--- config.mk ---
export PLATFORM = ihp-sg13g2
export DESIGN_NAME = addsub_pipe_flat
export DESIGN_NICKNAME = d
export VERILOG_FILES = /design/src/rtl/addsub_pipe_if.sv /design/src/rtl/addsub_pipe.sv /design/src/flat_wrapper.sv
export SDC_FILE = /design/constraint.sdc
export NUM_CORES = 1
export LEC_CHECK = 0
export ABC_AREA = 1
export BUFFER_PORTS_ARGS = -buffer_cell sg13g2_buf_2
export CORE_ASPECT_RATIO = 1.25
export CORE_MARGIN = 20
export CORE_UTILIZATION = 45
export DETAILED_ROUTE_END_ITERATION = 12
export GPL_ROUTABILITY_DRIVEN = 0
export PLACE_DENSITY_LB_ADDON = 0.25
export REMOVE_ABC_BUFFERS = 1
export SYNTH_ARGS = -nofsm -noshare
export SYNTH_HDL_FRONTEND = slang
export SYNTH_SLANG_ARGS = --single-unit
--- constraint.sdc ---
create_clock -name clk -period 4.15 [get_ports clk]
set_clock_uncertainty 0.1 [all_clocks]
set_input_delay 0.415 -clock clk [delete_from_list [all_inputs] [get_ports clk]]
set_output_delay 0.415 -clock clk [all_outputs]
set_load 0.03 [all_outputs]
--- src/rtl/addsub_pipe_if.sv ---
// Operand/result handshake bundle for addsub_pipe: valid/ready on the operand side and on the result side.
// master drives operands and out_ready; slave is the arithmetic pipe.
interface addsub_pipe_if #(
  parameter int WIDTH = 8
);
  logic             in_valid;
  logic             in_ready;
  logic [WIDTH-1:0] dataa;
  logic [WIDTH-1:0] datab;
  logic [1:0]       op;
  logic             out_valid;
  logic             out_ready;
  logic [WIDTH-1:0] result;
  logic             carry;
  logic             ovf;
  logic             zero;

  modport master (
    output in_valid, dataa, datab, op, out_ready,
    input  in_ready, out_valid, result, carry, ovf, zero
  );

  modport slave (
    input  in_valid, dataa, datab, op, out_ready,
    output in_ready, out_valid, result, carry, ovf, zero
  );
endinterface

--- src/rtl/addsub_pipe.sv ---
// Pipelined wrap/saturating add-sub with carry/ovf/zero flags; latency STAGES cycles, one beat per cycle.
// A held output (out_valid && !out_ready) freezes the whole pipe and drops in_ready in the same cycle.
module addsub_pipe #(
  parameter int WIDTH  = 8,
  parameter int STAGES = 2
) (
  input  logic           clk,
  input  logic           rst_n,
  addsub_pipe_if.slave   bus
);
  localparam int MSB = WIDTH - 1;

  typedef struct packed {
    logic             vld;
    logic [WIDTH-1:0] res;
    logic             carry;
    logic             ovf;
    logic             zero;
  } stage_t;

  stage_t pipe [STAGES];
  stage_t s1_nxt;

  logic             stall;
  logic             is_sub;
  logic             is_sat;
  logic [WIDTH:0]   raw;
  logic             ovf_c;
  logic [WIDTH-1:0] sat_val;
  logic [WIDTH-1:0] res_c;

  assign stall       = pipe[STAGES-1].vld && !bus.out_ready;
  assign bus.in_ready = !stall;

  assign is_sub = bus.op[0];
  assign is_sat = bus.op[1];

  // Unsigned (WIDTH+1)-bit arithmetic: the top bit is carry for add, borrow for subtract.
  assign raw = is_sub ? ({1'b0, bus.dataa} - {1'b0, bus.datab})
                      : ({1'b0, bus.dataa} + {1'b0, bus.datab});

  assign ovf_c = is_sub
      ? ((bus.dataa[MSB] != bus.datab[MSB]) && (raw[MSB] != bus.dataa[MSB]))
      : ((bus.dataa[MSB] == bus.datab[MSB]) && (raw[MSB] != bus.dataa[MSB]));

  // On signed overflow the true result lies beyond the limit on the side of A's sign.
  assign sat_val = bus.dataa[MSB] ? {1'b1, {(WIDTH-1){1'b0}}}
                                  : {1'b0, {(WIDTH-1){1'b1}}};

  assign res_c = (is_sat && ovf_c) ? sat_val : raw[WIDTH-1:0];

  always_comb begin
    s1_nxt       = '0;
    s1_nxt.vld   = bus.in_valid;
    s1_nxt.res   = res_c;
    s1_nxt.carry = raw[WIDTH];
    s1_nxt.ovf   = ovf_c;
    s1_nxt.zero  = (res_c == '0);
  end

  always_ff @(posedge clk or negedge rst_n) begin
    if (!rst_n) begin
      for (int i = 0; i < STAGES; i++) begin
        pipe[i] <= '0;
      end
    end else if (!stall) begin
      pipe[0] <= s1_nxt;
      for (int i = 1; i < STAGES; i++) begin
        pipe[i] <= pipe[i-1];
      end
    end
  end

  assign bus.out_valid = pipe[STAGES-1].vld;
  assign bus.result    = pipe[STAGES-1].res;
  assign bus.carry     = pipe[STAGES-1].carry;
  assign bus.ovf       = pipe[STAGES-1].ovf;
  assign bus.zero      = pipe[STAGES-1].zero;
endmodule

--- src/flat_wrapper.sv ---
// flat-port wrapper written by rule: the top's interface ports become plain ports
module addsub_pipe_flat 
#(
  parameter int WIDTH  = 8,
  parameter int STAGES = 2
)
  (clk, rst_n, bus_in_valid, bus_dataa, bus_datab, bus_op, bus_out_ready, bus_in_ready, bus_out_valid, bus_result, bus_carry, bus_ovf, bus_zero);
  addsub_pipe_if #(.WIDTH(WIDTH)) bus_i ();
  input  logic clk;
  input  logic rst_n;
  input wire logic [$bits(bus_i.in_valid)-1:0] bus_in_valid;
  input wire logic [$bits(bus_i.dataa)-1:0] bus_dataa;
  input wire logic [$bits(bus_i.datab)-1:0] bus_datab;
  input wire logic [$bits(bus_i.op)-1:0] bus_op;
  input wire logic [$bits(bus_i.out_ready)-1:0] bus_out_ready;
  output wire logic [$bits(bus_i.in_ready)-1:0] bus_in_ready;
  output wire logic [$bits(bus_i.out_valid)-1:0] bus_out_valid;
  output wire logic [$bits(bus_i.result)-1:0] bus_result;
  output wire logic [$bits(bus_i.carry)-1:0] bus_carry;
  output wire logic [$bits(bus_i.ovf)-1:0] bus_ovf;
  output wire logic [$bits(bus_i.zero)-1:0] bus_zero;
  assign bus_i.in_valid = bus_in_valid;
  assign bus_i.dataa = bus_dataa;
  assign bus_i.datab = bus_datab;
  assign bus_i.op = bus_op;
  assign bus_i.out_ready = bus_out_ready;
  assign bus_in_ready = bus_i.in_ready;
  assign bus_out_valid = bus_i.out_valid;
  assign bus_result = bus_i.result;
  assign bus_carry = bus_i.carry;
  assign bus_ovf = bus_i.ovf;
  assign bus_zero = bus_i.zero;
  addsub_pipe #(.WIDTH(WIDTH), .STAGES(STAGES)) u_core (.clk(clk), .rst_n(rst_n), .bus(bus_i));
endmodule
Word-level counts from Yosys, hierarchy flattened --
Index checks and enable logic that the tools add are counted.
Storage, ports and cells: bits in registers 24, input bits 22, output and inout bits 13, logic and storage cells 26
Cells by class: add/sub/neg operators 2, equality and inequality tests 3, multiplexer cells 4, reduce and logical (&&, ||, !) cells 7
Operators by type and width (number):
- 8-bit 2-to-1 mux | 2
- 8-bit by 8-bit adder with 9-bit output | 1
- 9-bit 2-to-1 mux | 1
- 8-bit by 8-bit subtractor with 9-bit output | 1
- 8-bit zero test | 1
- 1-bit logical AND | 4
- 1-bit zero test | 2
- 1-bit inequality test | 2
- 1-bit == test | 1
- 1-bit 2-to-1 mux | 1

Depth between registers and ports, before layout --
Gate-level depths: netlist of the first run.
depth after elaboration 8, depth in mapped cells 25, mapped depth without buffers 24

Worst setup path after synthesis of the first run --
Ideal clock, no wire load.
path kind input -> register, start point input bus_op[0], end point register u_core.pipe[12] in the netlist's numbering, setup time 118 ps, arrival 1764 ps, data required time 3932 ps, setup slack 2168 ps, cell stages on the path 23, path buffers 1, cells stage by stage inv_4 -> nor2b_2 -> nand2_1 -> a21oi_2 -> o21ai_1 -> nand2_1 -> nand2_2 -> nand2_2 -> nand2_2 -> nand2_2 -> nand2_2 -> nand2_2 -> nand2_2 -> nand2_2 -> nand3_1 -> nand2_2 -> nand2b_2 -> nand3_1 -> buf_4 -> nand3_1 -> nor2_1 -> nand2_1 -> nand2_1
On the way: word-level cells in the longest chain between the ends 7, elaborated cells on any way between the ends 8, those cells by class eq/ne (1); mux (3); reduce/logical (4)
Ends and longest elaborated chain:
- start: declaration | RTL line flat_wrapper.sv:14 | input wire logic [$bits(bus_i.op)-1:0] bus_op;
- 9-bit 2-to-1 mux | RTL line addsub_pipe.sv:39 | assign raw = is_sub ? ({1'b0, bus.dataa} - {1'b0, bus.datab})
- 1-bit inequality test | RTL line addsub_pipe.sv:43, addsub_pipe.sv:44
- 1-bit logical AND, on equally long branches | RTL line addsub_pipe.sv:44, addsub_pipe.sv:43
- 1-bit 2-to-1 mux | RTL line addsub_pipe.sv:43 | ? ((bus.dataa[MSB] != bus.datab[MSB]) && (raw[MSB] != bus.dataa[MSB]))
- 1-bit logical AND | RTL line addsub_pipe.sv:50 | assign res_c = (is_sat && ovf_c) ? sat_val : raw[WIDTH-1:0];
- 8-bit 2-to-1 mux (*) | RTL line addsub_pipe.sv:50
- 8-bit zero test (*) | RTL line addsub_pipe.sv:58 | s1_nxt.zero = (res_c == '0);
- end signal: indexed assignment | RTL line addsub_pipe.sv:69 | pipe[i] <= pipe[i-1];
- end: declaration | RTL line addsub_pipe.sv:21 | stage_t pipe [STAGES];
Mark *: on every way between the ends. The rest lies on a longest branch, timed or not. A chain may end at the register's enable or synchronous reset.

Worst setup path after layout of the first run --
Same ends and word-level chain as after synthesis.

==> flow_metrics.py, run 1 <==
metrics = {
    "route": {
        "via_per_inst": 5.37,
        "drc": 0,
        "wl_per_cell_um": 19.5,
        "num_vias": 1159,
        "first_iter_violations": 78,
        "drtPass1Iterations": 4,
        "wl_mm": 4.21,
        "ant_nets": 0,
    },
    "global_routing": {
        "grt_pass1_vias": 1258,
        "grt_pass1_wl_mm": 7.20,
        "grt_overflow": 0,
        "antenna_found_initial": 0,
        "grt_max_degree": 9,
        "grt_use_total_pct": 4.71,
    },
    "timing": {
        "worst_pin_slew_ns": 0.312,
        "clock.fmax_mhz": 465,
        "tns_ns": 0,
        "finalCritPeriodShare_pct": 51.8,
        "rsz0062_at_grt": "no",
        "period_minus_slack_ns": 2.15,
        "slew_viol_final": 0,
        "final_hold_viol_count": 0,
        "drv_fanout": 0,
        "relSlewSlack_pct": 87.5,
        "setup_viol": 0,
    },
    "clock_network": {
        "cts-root-buf": "buf_4",
        "hold_buffers": 0,
        "clkLatencyLatePin_ns": 0.19,
        "clockBufferDepth": 2,
        "ctsResizeCount": 0,
        "clkSlewWorstSetupHoldPaths_ns": 0.04,
        "cts_sinks": 24,
        "cts_buffers": 5,
        "htreeDepth": 2,
        "tritoncts": "done",
        "cts_setup_buffers": 0,
    },
    "synth": {
        "ys_types": 24,
        "yosysTopAreaCellShare_pct": 44.2,
        "synth_most_common_cell": "nand2_1",
        "ys_seq_area_share_pct": 44.2,
        "synth_cells": 182,
        "yosys_warnings": 1,
        "synthTopCellsByArea": "dfrbpq_1 (44%), nand2_1 (9.3%), xnor2_1 (5.5%), xor2_1 (5.5%), nand2_2 (4.9%)",
        "synth_ff_type": "dfrbpq_1",
        "syn_area_um2": 2660,
        "avgSynthCellArea_um2": 14.6,
        "yosysTopAreaCell": "dfrbpq_1",
        "yosys-top-cells-count": "nand2_1 (34), dfrbpq_1 (24), inv_1 (19)",
        "ys_ff_latch": 24,
    },
    "pwr": {
        "switching_share_pct": 24.9,
        "clkPwrFrac_pct": 13.3,
        "p_seq_share_pct": 59.7,
        "ir_drop_mv": 1.86,
        "p_sw_mw": 0.168,
        "p_comb_share_pct": 27.0,
        "cellPowerDensity_nw_per_um2": 225,
        "leakage_nw": 180,
        "cellInternalPower_mw": 0.506,
    },
    "critical_path": {
        "required_ns": 4.12,
        "critPathKind": "primary input to register",
        "path_delay_family": "simple AND/OR/NAND/NOR gates",
        "crit_buf_inv": 3,
        "start_kind": "primary input",
        "crit_fanout": 8,
        "worst_ep_arrival_time_ns": 2.12,
        "path_cells": "buf_2 > inv_4 > nor2b_2 > nand2_1 > a21oi_2 > o21ai_1 > nand2_1 > nand2_2 > nand2_2 > nand2_2 > nand2_2 > nand2_2 > nand2_2 > nand2_2 > nand2_2 > nand3_1 > nand2_2 > nand2b_2 > nand3_1 > buf_1 > nand3_1 > nor2_1 > nand2_1 > nand2_1",
        "end_kind": "register",
        "cp_slowest_stage_delay_ns": 0.16,
        "cp_common_cell": "nand2_2",
        "slowest_stage": "buf_1",
    },
    "die": {
        "dieArea_um2": 13700,
        "die_width_um": 109,
        "num_tap_cells": 0,
        "pin_count": 35,
        "start_util_pct": 46.9,
        "fp.dieH_um": 126,
        "rows": 22,
        "core_area_um2": 5670,
    },
    "layout": {
        "drive_gt1_share_pct": 25.9,
        "fill_cells": 338,
        "layout.nets": 240,
        "insertedDiodeCount": 0,
        "final_core_util_pct": 52.9,
        "area_growth_pct": 12.7,
    },
    "placement": {
        "io_buffers": 34,
        "post-dp-hpwl_mm": 3.56,
    },
    "hold_path": {
        "min_path_type": "register to register",
    },
    "flow_run": {
        "cap_violations": 0,
    },
    "run_status": {
        "status": "completed",
    },
}
## logic make-up (layout without fill, tap and decap cells)
logic type | Yosys count | in the layout | share of synthesized area [%]
buffers and inverters | 32 | 66 | 7.85
XOR/XNOR | 20 | 20 | 10.9
AO/OA/AOI/OAI | 23 | 23 | 8.72
flip-flops | 24 | 24 | 44.2
multiplexers | 5 | 5 | 3.41
AND/OR/NAND/NOR | 78 | 78 | 24.9
## worst register-to-register path: cells and delay by family, from the launching register on
kind / cells / stage delay, ns
AOI/OAI and AO/OA: 1 / 0.05
buffers and inverters: 3 / 0.60
DFF: 1 / 0.18
and+or+nand+nor: 2 / 0.37
## state kept, by name, indices dropped and copies added (netlist names)
| register | cells |
|---|---|
| u_core.pipe | 12 |
| u_core.bus.out_valid | 1 |
| u_core.bus.result | 8 |
| u_core.bus.carry | 1 |
| u_core.bus.zero | 1 |
| u_core.bus.ovf | 1 |
## final timing paths
kind                                             startpoint                                to  slack, ns  depth (start not counted)
max reg2reg                u_core.bus.out_valid$_DFFE_PN0N_  u_core.bus.result[0]$_DFFE_PN0N_       2.72                          6
max                                               bus_op[0]       u_core.pipe[12]$_DFFE_PN0N_       2.00                         24
min reg2reg                u_core.bus.result[2]$_DFFE_PN0N_  u_core.bus.result[2]$_DFFE_PN0N_       0.19                          2
min in group asynchronous                             rst_n  u_core.bus.result[5]$_DFFE_PN0N_       0.31                          1
min                        u_core.bus.result[2]$_DFFE_PN0N_  u_core.bus.result[2]$_DFFE_PN0N_       0.19                          2
max in group asynchronous                             rst_n       u_core.pipe[13]$_DFFE_PN0N_       3.14                          3
## power groups by stage
stage          combinational (mW)  clock, mW  sequential (mW)
2_1_floorplan              0.0991          0            0.433
3_3_place_gp                0.181          0            0.405
3_5_place_dp                0.184          0            0.407
4_1_cts                     0.185     0.0927            0.404
5_1_grt                     0.203     0.0993            0.407
6_report                    0.182     0.0894            0.403
## metrics by stage
stage          power (mW)  area (um^2)  setup WS (ns)  hold WS (ns)  instances
6_report            0.674         3000           2.00         0.190        216
3_5_place_dp        0.592         2920           1.80         0.180        211
5_1_grt             0.709         3000           1.72         0.217        216
3_3_place_gp        0.586         2920           1.87         0.176        211
4_1_cts             0.682         3000           2.00         0.193        216
2_1_floorplan       0.532         2570           2.08         0.166        170
## area by class of cell
type | instances | area (um^2) | area share [%]
Sequential cell | 24 | 1180 | 39.2
Clock buffer | 5 | 72.6 | 2.42
Inverter | 20 | 114 | 3.81
Multi-Input combinational cell | 126 | 1280 | 42.6
Timing Repair Buffer | 41 | 359 | 12.0
## layout by cell type (no fill, tap or decap), types with 3 or more instances in the layout
cell type  count
nand2_1       34
buf_2         34
dfrbpq_1      24
inv_1         19
nand2_2       12
nor2_1        11
o21ai_1       10
xnor2_1       10
xor2_1        10
a22oi_1        8
nand3_1        7
buf_1          7
nor2b_1        5
mux2_1         5
buf_4          5
nand2b_1       4
a21oi_1        3
## per-layer routing
| metal | GRT usage (%) | share of wire, % | wire length [um] | up-vias |
|---|---|---|---|---|
| Metal1 | - | - | - | 660 |
| Metal2 | 13.0 | 57 | 2410 | 488 |
| Metal3 | 6.75 | 42 | 1760 | 11 |
| Metal4 | 0 | 0.81 | 34 | 0 |
| Metal5 | 0 | 0 | 0 | - |
Power figures use the tool's default switching activity.
==> run 2: changes to the inputs <==
==> constraint.sdc (replaced) <==
create_clock -name clk -period 1.9 [get_ports clk]
set_clock_uncertainty 0.1 [all_clocks]
set_input_delay 0.19 -clock clk [delete_from_list [all_inputs] [get_ports clk]]
set_output_delay 0.19 -clock clk [all_outputs]
set_load 0.03 [all_outputs]
==> flow_metrics.py, run 2 (synthesis gave the netlist of run 1 again) <==
metrics = {
    "run_status": {
        "status": "completed",
    },
    "timing": {
        "slew_viol_final": 0,
        "worst_pin_slew_ns": 0.245,
        "drv_fanout": 0,
        "relSlewSlack_pct": 90.2,
        "rsz0062_at_grt": "yes",
        "period_minus_slack_ns": 1.75,
        "setup_slack_ns": 0.152,
        "tns_ns": 0,
        "finalCritPeriodShare_pct": 92.0,
        "clock.fmax_mhz": 572,
        "final_hold_viol_count": 0,
        "setup_viol": 0,
    },
    "placement": {
        "io_buffers": 34,
        "dp.cells": 233,
        "post-dp-hpwl_mm": 3.74,
        "place_area_um2": 3090,
        "pre_cts_ws_ns": -0.0662,
    },
    "route": {
        "drtPass1Iterations": 4,
        "wl_mm": 4.53,
        "wl_metal4_um": 49,
        "via_per_inst": 5.17,
        "num_vias": 1247,
        "wl_per_cell_um": 18.8,
        "wl_metal2_mm": 2.63,
        "first_iter_violations": 36,
        "drc": 0,
        "ant_nets": 0,
        "wl_metal3_mm": 1.85,
    },
    "critical_path": {
        "reg2reg_to": "u_core.bus.result[1]$_DFFE_PN0N_",
        "crit_start": "bus_datab[1]",
        "rr_startpoint": "u_core.bus.out_valid$_DFFE_PN0N_",
        "ff2ff_path_depth": 6,
        "required_ns": 1.86,
        "worst_ep_arrival_time_ns": 1.71,
        "rrSetupSlack_ns": 0.59,
        "start_kind": "primary input",
        "crit_fanout": 4,
        "critPathKind": "primary input to register",
        "end_kind": "register",
        "critPathCapture": "u_core.pipe[22]$_DFFE_PN0N_",
    },
    "global_routing": {
        "grt_pass1_vias": 1276,
        "grt_overflow": 0,
        "antenna_found_initial": 0,
        "grt_use_total_pct": 4.91,
        "grt_max_degree": 9,
        "grt_pass1_wl_mm": 7.47,
    },
    "flow_run": {
        "cap_violations": 0,
    },
    "layout": {
        "final_cells": 241,
        "fill_cells": 325,
        "finalInstanceArea_um2": 3250,
        "regMostFlops": "u_core.pipe",
        "drive_gt1_share_pct": 27.8,
        "largest_register_ffs": 12,
        "final_core_util_pct": 57.4,
        "area_growth_pct": 22.3,
        "final_cell_mix": "buf_2 (37), nand2_1 (30), buf_1 (28)",
        "insertedDiodeCount": 0,
        "final_common_cell": "buf_2",
        "layout.nets": 265,
    },
    "die": {
        "rows": 22,
        "start_util_pct": 46.9,
        "die_width_um": 109,
        "num_tap_cells": 0,
        "fp.dieH_um": 126,
        "pin_count": 35,
        "dieArea_um2": 13700,
        "core_area_um2": 5670,
    },
    "clock_network": {
        "cts-root-buf": "buf_4",
        "htreeDepth": 2,
        "clockBufferDepth": 2,
        "cts_sinks": 24,
        "clkLatencyLatePin_ns": 0.19,
        "tritoncts": "done",
        "cts_buffers": 5,
        "clkSlewWorstSetupHoldPaths_ns": 0.04,
    },
    "pwr": {
        "ir_drop_mv": 1.27,
        "cellPowerDensity_nw_per_um2": 468,
        "leakage_nw": 169,
    },
    "hold_path": {
        "min_path_type": "primary input to register",
        "hold_start": "bus_in_valid",
    },
}
run 2: repair_timing:
action	in CTS	in global routing
setup endpoints to repair	0	9
hold buffers	0	0
gates resized for setup	0	12
setup buffers	0	3
run 2: how the worst min path moves through the flow:
stage | endpoint | cells after the start | slack [ns]
after floorplan | u_core.bus.out_valid$_DFFE_PN0N_ | 2 | 0.17
after global placement | u_core.bus.result[5]$_DFFE_PN0N_ | 2 | 0.18
after detailed placement | u_core.bus.result[5]$_DFFE_PN0N_ | 2 | 0.18
after CTS | u_core.pipe[23]$_DFFE_PN0N_ | 3 | 0.07
after global routing | u_core.pipe[23]$_DFFE_PN0N_ | 3 | 0.07
final | u_core.pipe[23]$_DFFE_PN0N_ | 3 | 0.08
run 2: through the flow:
stage / hold WS (ns) / power (mW)
final: 0.0844 / 1.52
after global routing: 0.0684 / 1.61
after CTS: 0.0741 / 1.52
after detailed placement: 0.180 / 1.32
after global placement: 0.175 / 1.31
after floorplan: 0.166 / 1.16
run 2: metal layers:
layer / GRT usage (%) / up-vias / part of all wire, %
Metal2: 13.2 / 527 / 58
Metal1: - / 708 / -
Metal4: 0 / 0 / 1.1
Metal3: 7.27 / 12 / 41
Metal5: 0 / - / 0
run 2: where the power goes:
group	total [mW]	switching, mW	internal [mW]
clock network	0.199	0.102	0.0969
registers	0.879	0.0318	0.847
logic	0.445	0.253	0.192
total	1.52	0.386	1.14
run 2: final cells by class:
class	instances	area [um^2]	area share, %
Inverter	20	123	3.79
Timing Repair Buffer	66	584	18.0
Sequential cell	24	1180	36.1
Clock buffer	5	72.6	2.23
Multi-Input combinational cell	126	1300	39.9
run 2: critical path, cell delays in order:
cell      delay, ns
buf_2          0.06
nor2_2         0.09
nand3b_1       0.12
nor2_1         0.10
nand2b_1       0.09
nand2_1        0.06
xor2_1         0.16
xor2_1         0.16
nand2_2        0.09
nand3_1        0.07
nand2_2        0.06
nand2b_2       0.03
nand3_1        0.16
buf_1          0.12
a21o_1         0.12
o21ai_1        0.03
==> run 3: changes to the inputs <==
--- a/config.mk
+++ b/config.mk
@@ -12,7 +12,7 @@
 export CORE_UTILIZATION = 45
 export DETAILED_ROUTE_END_ITERATION = 12
 export GPL_ROUTABILITY_DRIVEN = 0
-export PLACE_DENSITY_LB_ADDON = 0.25
+export PLACE_DENSITY_LB_ADDON = 0.3
 export REMOVE_ABC_BUFFERS = 1
 export SYNTH_ARGS = -nofsm -noshare
 export SYNTH_HDL_FRONTEND = slang
==> flow_metrics.py, run 3 (synthesis gave the netlist of run 1 again) <==
metrics = {
    "run_status": {
        "status": "completed",
    },
    "route": {
        "wl_metal2_mm": 2.41,
        "ant_nets": 0,
        "wl_mm": 4.20,
        "via_per_inst": 4.90,
        "routed.top_layer": "Metal4",
        "drtPass1Iterations": 4,
        "drc": 0,
        "first_iter_violations": 65,
        "wl_metal3_mm": 1.78,
        "wl_per_cell_um": 17.2,
        "num_vias": 1195,
        "wl_metal4_um": 14,
    },
    "critical_path": {
        "crit_fanout": 3,
        "critPathKind": "primary input to register",
        "start_kind": "primary input",
        "required_ns": 1.88,
        "cp_common_cell": "nand2_2",
        "slowest_stage": "nand3_1",
        "path_cells": "buf_2 > inv_4 > nor2b_2 > xnor2_1 > buf_1 > nor2b_1 > inv_1 > nand2_2 > nand2_2 > nand2_2 > nand2_2 > nand2_2 > nand2_2 > nand2_2 > nand2_2 > nand3_1 > nand2_2 > buf_1 > nand2_1 > nand2_1 > a22oi_1 > nor2_1 > nand2_1 > nand2_1",
        "cp_slowest_stage_delay_ns": 0.13,
        "worst_ep_arrival_time_ns": 1.71,
        "end_kind": "register",
    },
    "global_routing": {
        "grt_use_total_pct": 4.58,
        "grt_max_degree": 9,
        "antenna_found_initial": 0,
        "grt_overflow": 0,
        "grt_pass1_vias": 1199,
        "grt_pass1_wl_mm": 6.91,
    },
    "timing": {
        "period_minus_slack_ns": 1.74,
        "final_hold_viol_count": 0,
        "worst_pin_slew_ns": 0.208,
        "rsz0062_at_grt": "no",
        "relSlewSlack_pct": 91.7,
        "clock.fmax_mhz": 576,
        "finalCritPeriodShare_pct": 91.4,
        "setup_slack_ns": 0.164,
        "drv_fanout": 0,
        "setup_viol": 0,
        "slew_viol_final": 0,
    },
    "clock_network": {
        "clkSlewWorstSetupHoldPaths_ns": 0.04,
        "cts_sinks": 24,
        "tritoncts": "done",
        "clkLatencyLatePin_ns": 0.19,
        "cts-root-buf": "buf_4",
        "clockBufferDepth": 2,
        "htreeDepth": 2,
        "hold_buffers": 0,
        "cts_buffers": 5,
    },
    "layout": {
        "drive_gt1_share_pct": 24.2,
        "regMostFlops": "u_core.pipe",
        "fill_cells": 356,
        "insertedDiodeCount": 0,
        "final_common_cell": "buf_2",
        "final_cell_mix": "buf_2 (35), nand2_1 (33), buf_1 (33)",
        "layout.nets": 268,
        "largest_register_ffs": 12,
        "area_growth_pct": 20.8,
    },
    "die": {
        "die_width_um": 109,
        "rows": 22,
        "dieArea_um2": 13700,
        "start_util_pct": 46.9,
        "core_area_um2": 5670,
        "fp.dieH_um": 126,
        "num_tap_cells": 0,
        "pin_count": 35,
    },
    "pwr": {
        "power_mw": 1.51,
        "leakage_nw": 163,
        "ir_drop_mv": 1.39,
        "cellPowerDensity_nw_per_um2": 468,
    },
    "flow_run": {
        "cap_violations": 0,
    },
    "hold_path": {
        "min_path_type": "primary input to register",
    },
    "placement": {
        "post-dp-hpwl_mm": 3.58,
        "pre_cts_ws_ns": -0.0681,
        "io_buffers": 34,
    },
}
## run 3: worst max-delay path, delay by kind of cell
kind | cells | cell delay (ns)
AND/OR/NAND/NOR | 17 | 1.00
buffers and inverters | 5 | 0.35
XOR/XNOR | 1 | 0.12
AO/OA/AOI/OAI | 1 | 0.07
## run 3: final timing paths
kind / from / to / slack [ns] / depth (start not counted)
setup / recovery: bus_op[0] / u_core.pipe[12]$_DFFE_PN0N_ / 0.16 / 24
hold / removal: bus_in_valid / u_core.pipe[23]$_DFFE_PN0N_ / 0.08 / 3
setup reg to reg: u_core.bus.out_valid$_DFFE_PN0N_ / u_core.pipe[17]$_DFFE_PN0N_ / 0.64 / 5
hold reg to reg: u_core.bus.result[5]$_DFFE_PN0N_ / u_core.bus.result[5]$_DFFE_PN0N_ / 0.19 / 2
max in group asynchronous: rst_n / u_core.bus.carry$_DFFE_PN0N_ / 1.12 / 3
min in group asynchronous: rst_n / u_core.bus.result[0]$_DFFE_PN0N_ / 0.09 / 1
## run 3: metal layers
layer	vias up	global-route usage [%]
Metal2	480	12.7
Metal5	-	0
Metal3	4	6.52
Metal4	0	0
Metal1	711	-
## run 3: cell type report
cell class / instances / area [um^2] / area share (%)
Multi-Input combinational cell: 126 / 1280 / 39.8
Sequential cell: 24 / 1180 / 36.6
Timing Repair Buffer: 69 / 572 / 17.8
Inverter: 20 / 114 / 3.56
Clock buffer: 5 / 72.6 / 2.26
## run 3: report_power, final
part           internal, mW  switching, mW
registers             0.847         0.0311
clock network        0.0968         0.0970
logic                 0.188          0.245
## run 3: timing repair
action / 4_1_cts / 5_1_grt
setup buffers: 0 / 1
gates resized for setup: 0 / 2
setup endpoints to repair: 0 / 7
hold endpoints to repair: 0 / 0
## run 3: metrics by stage
step | hold WS, ns | cells | utilization, % | TNS (ns) | area, um^2
detailed placement | 0.181 | 238 | 55.1 | -0.314 | 3120
finish | 0.0756 | 244 | 56.7 | 0 | 3210
global placement | 0.177 | 238 | 55.1 | -0.0212 | 3120
CTS | 0.0701 | 243 | 56.3 | 0 | 3190
floorplan | 0.166 | 170 | - | -0.171 | 2570
global route | 0.0743 | 244 | 56.7 | 0 | 3210
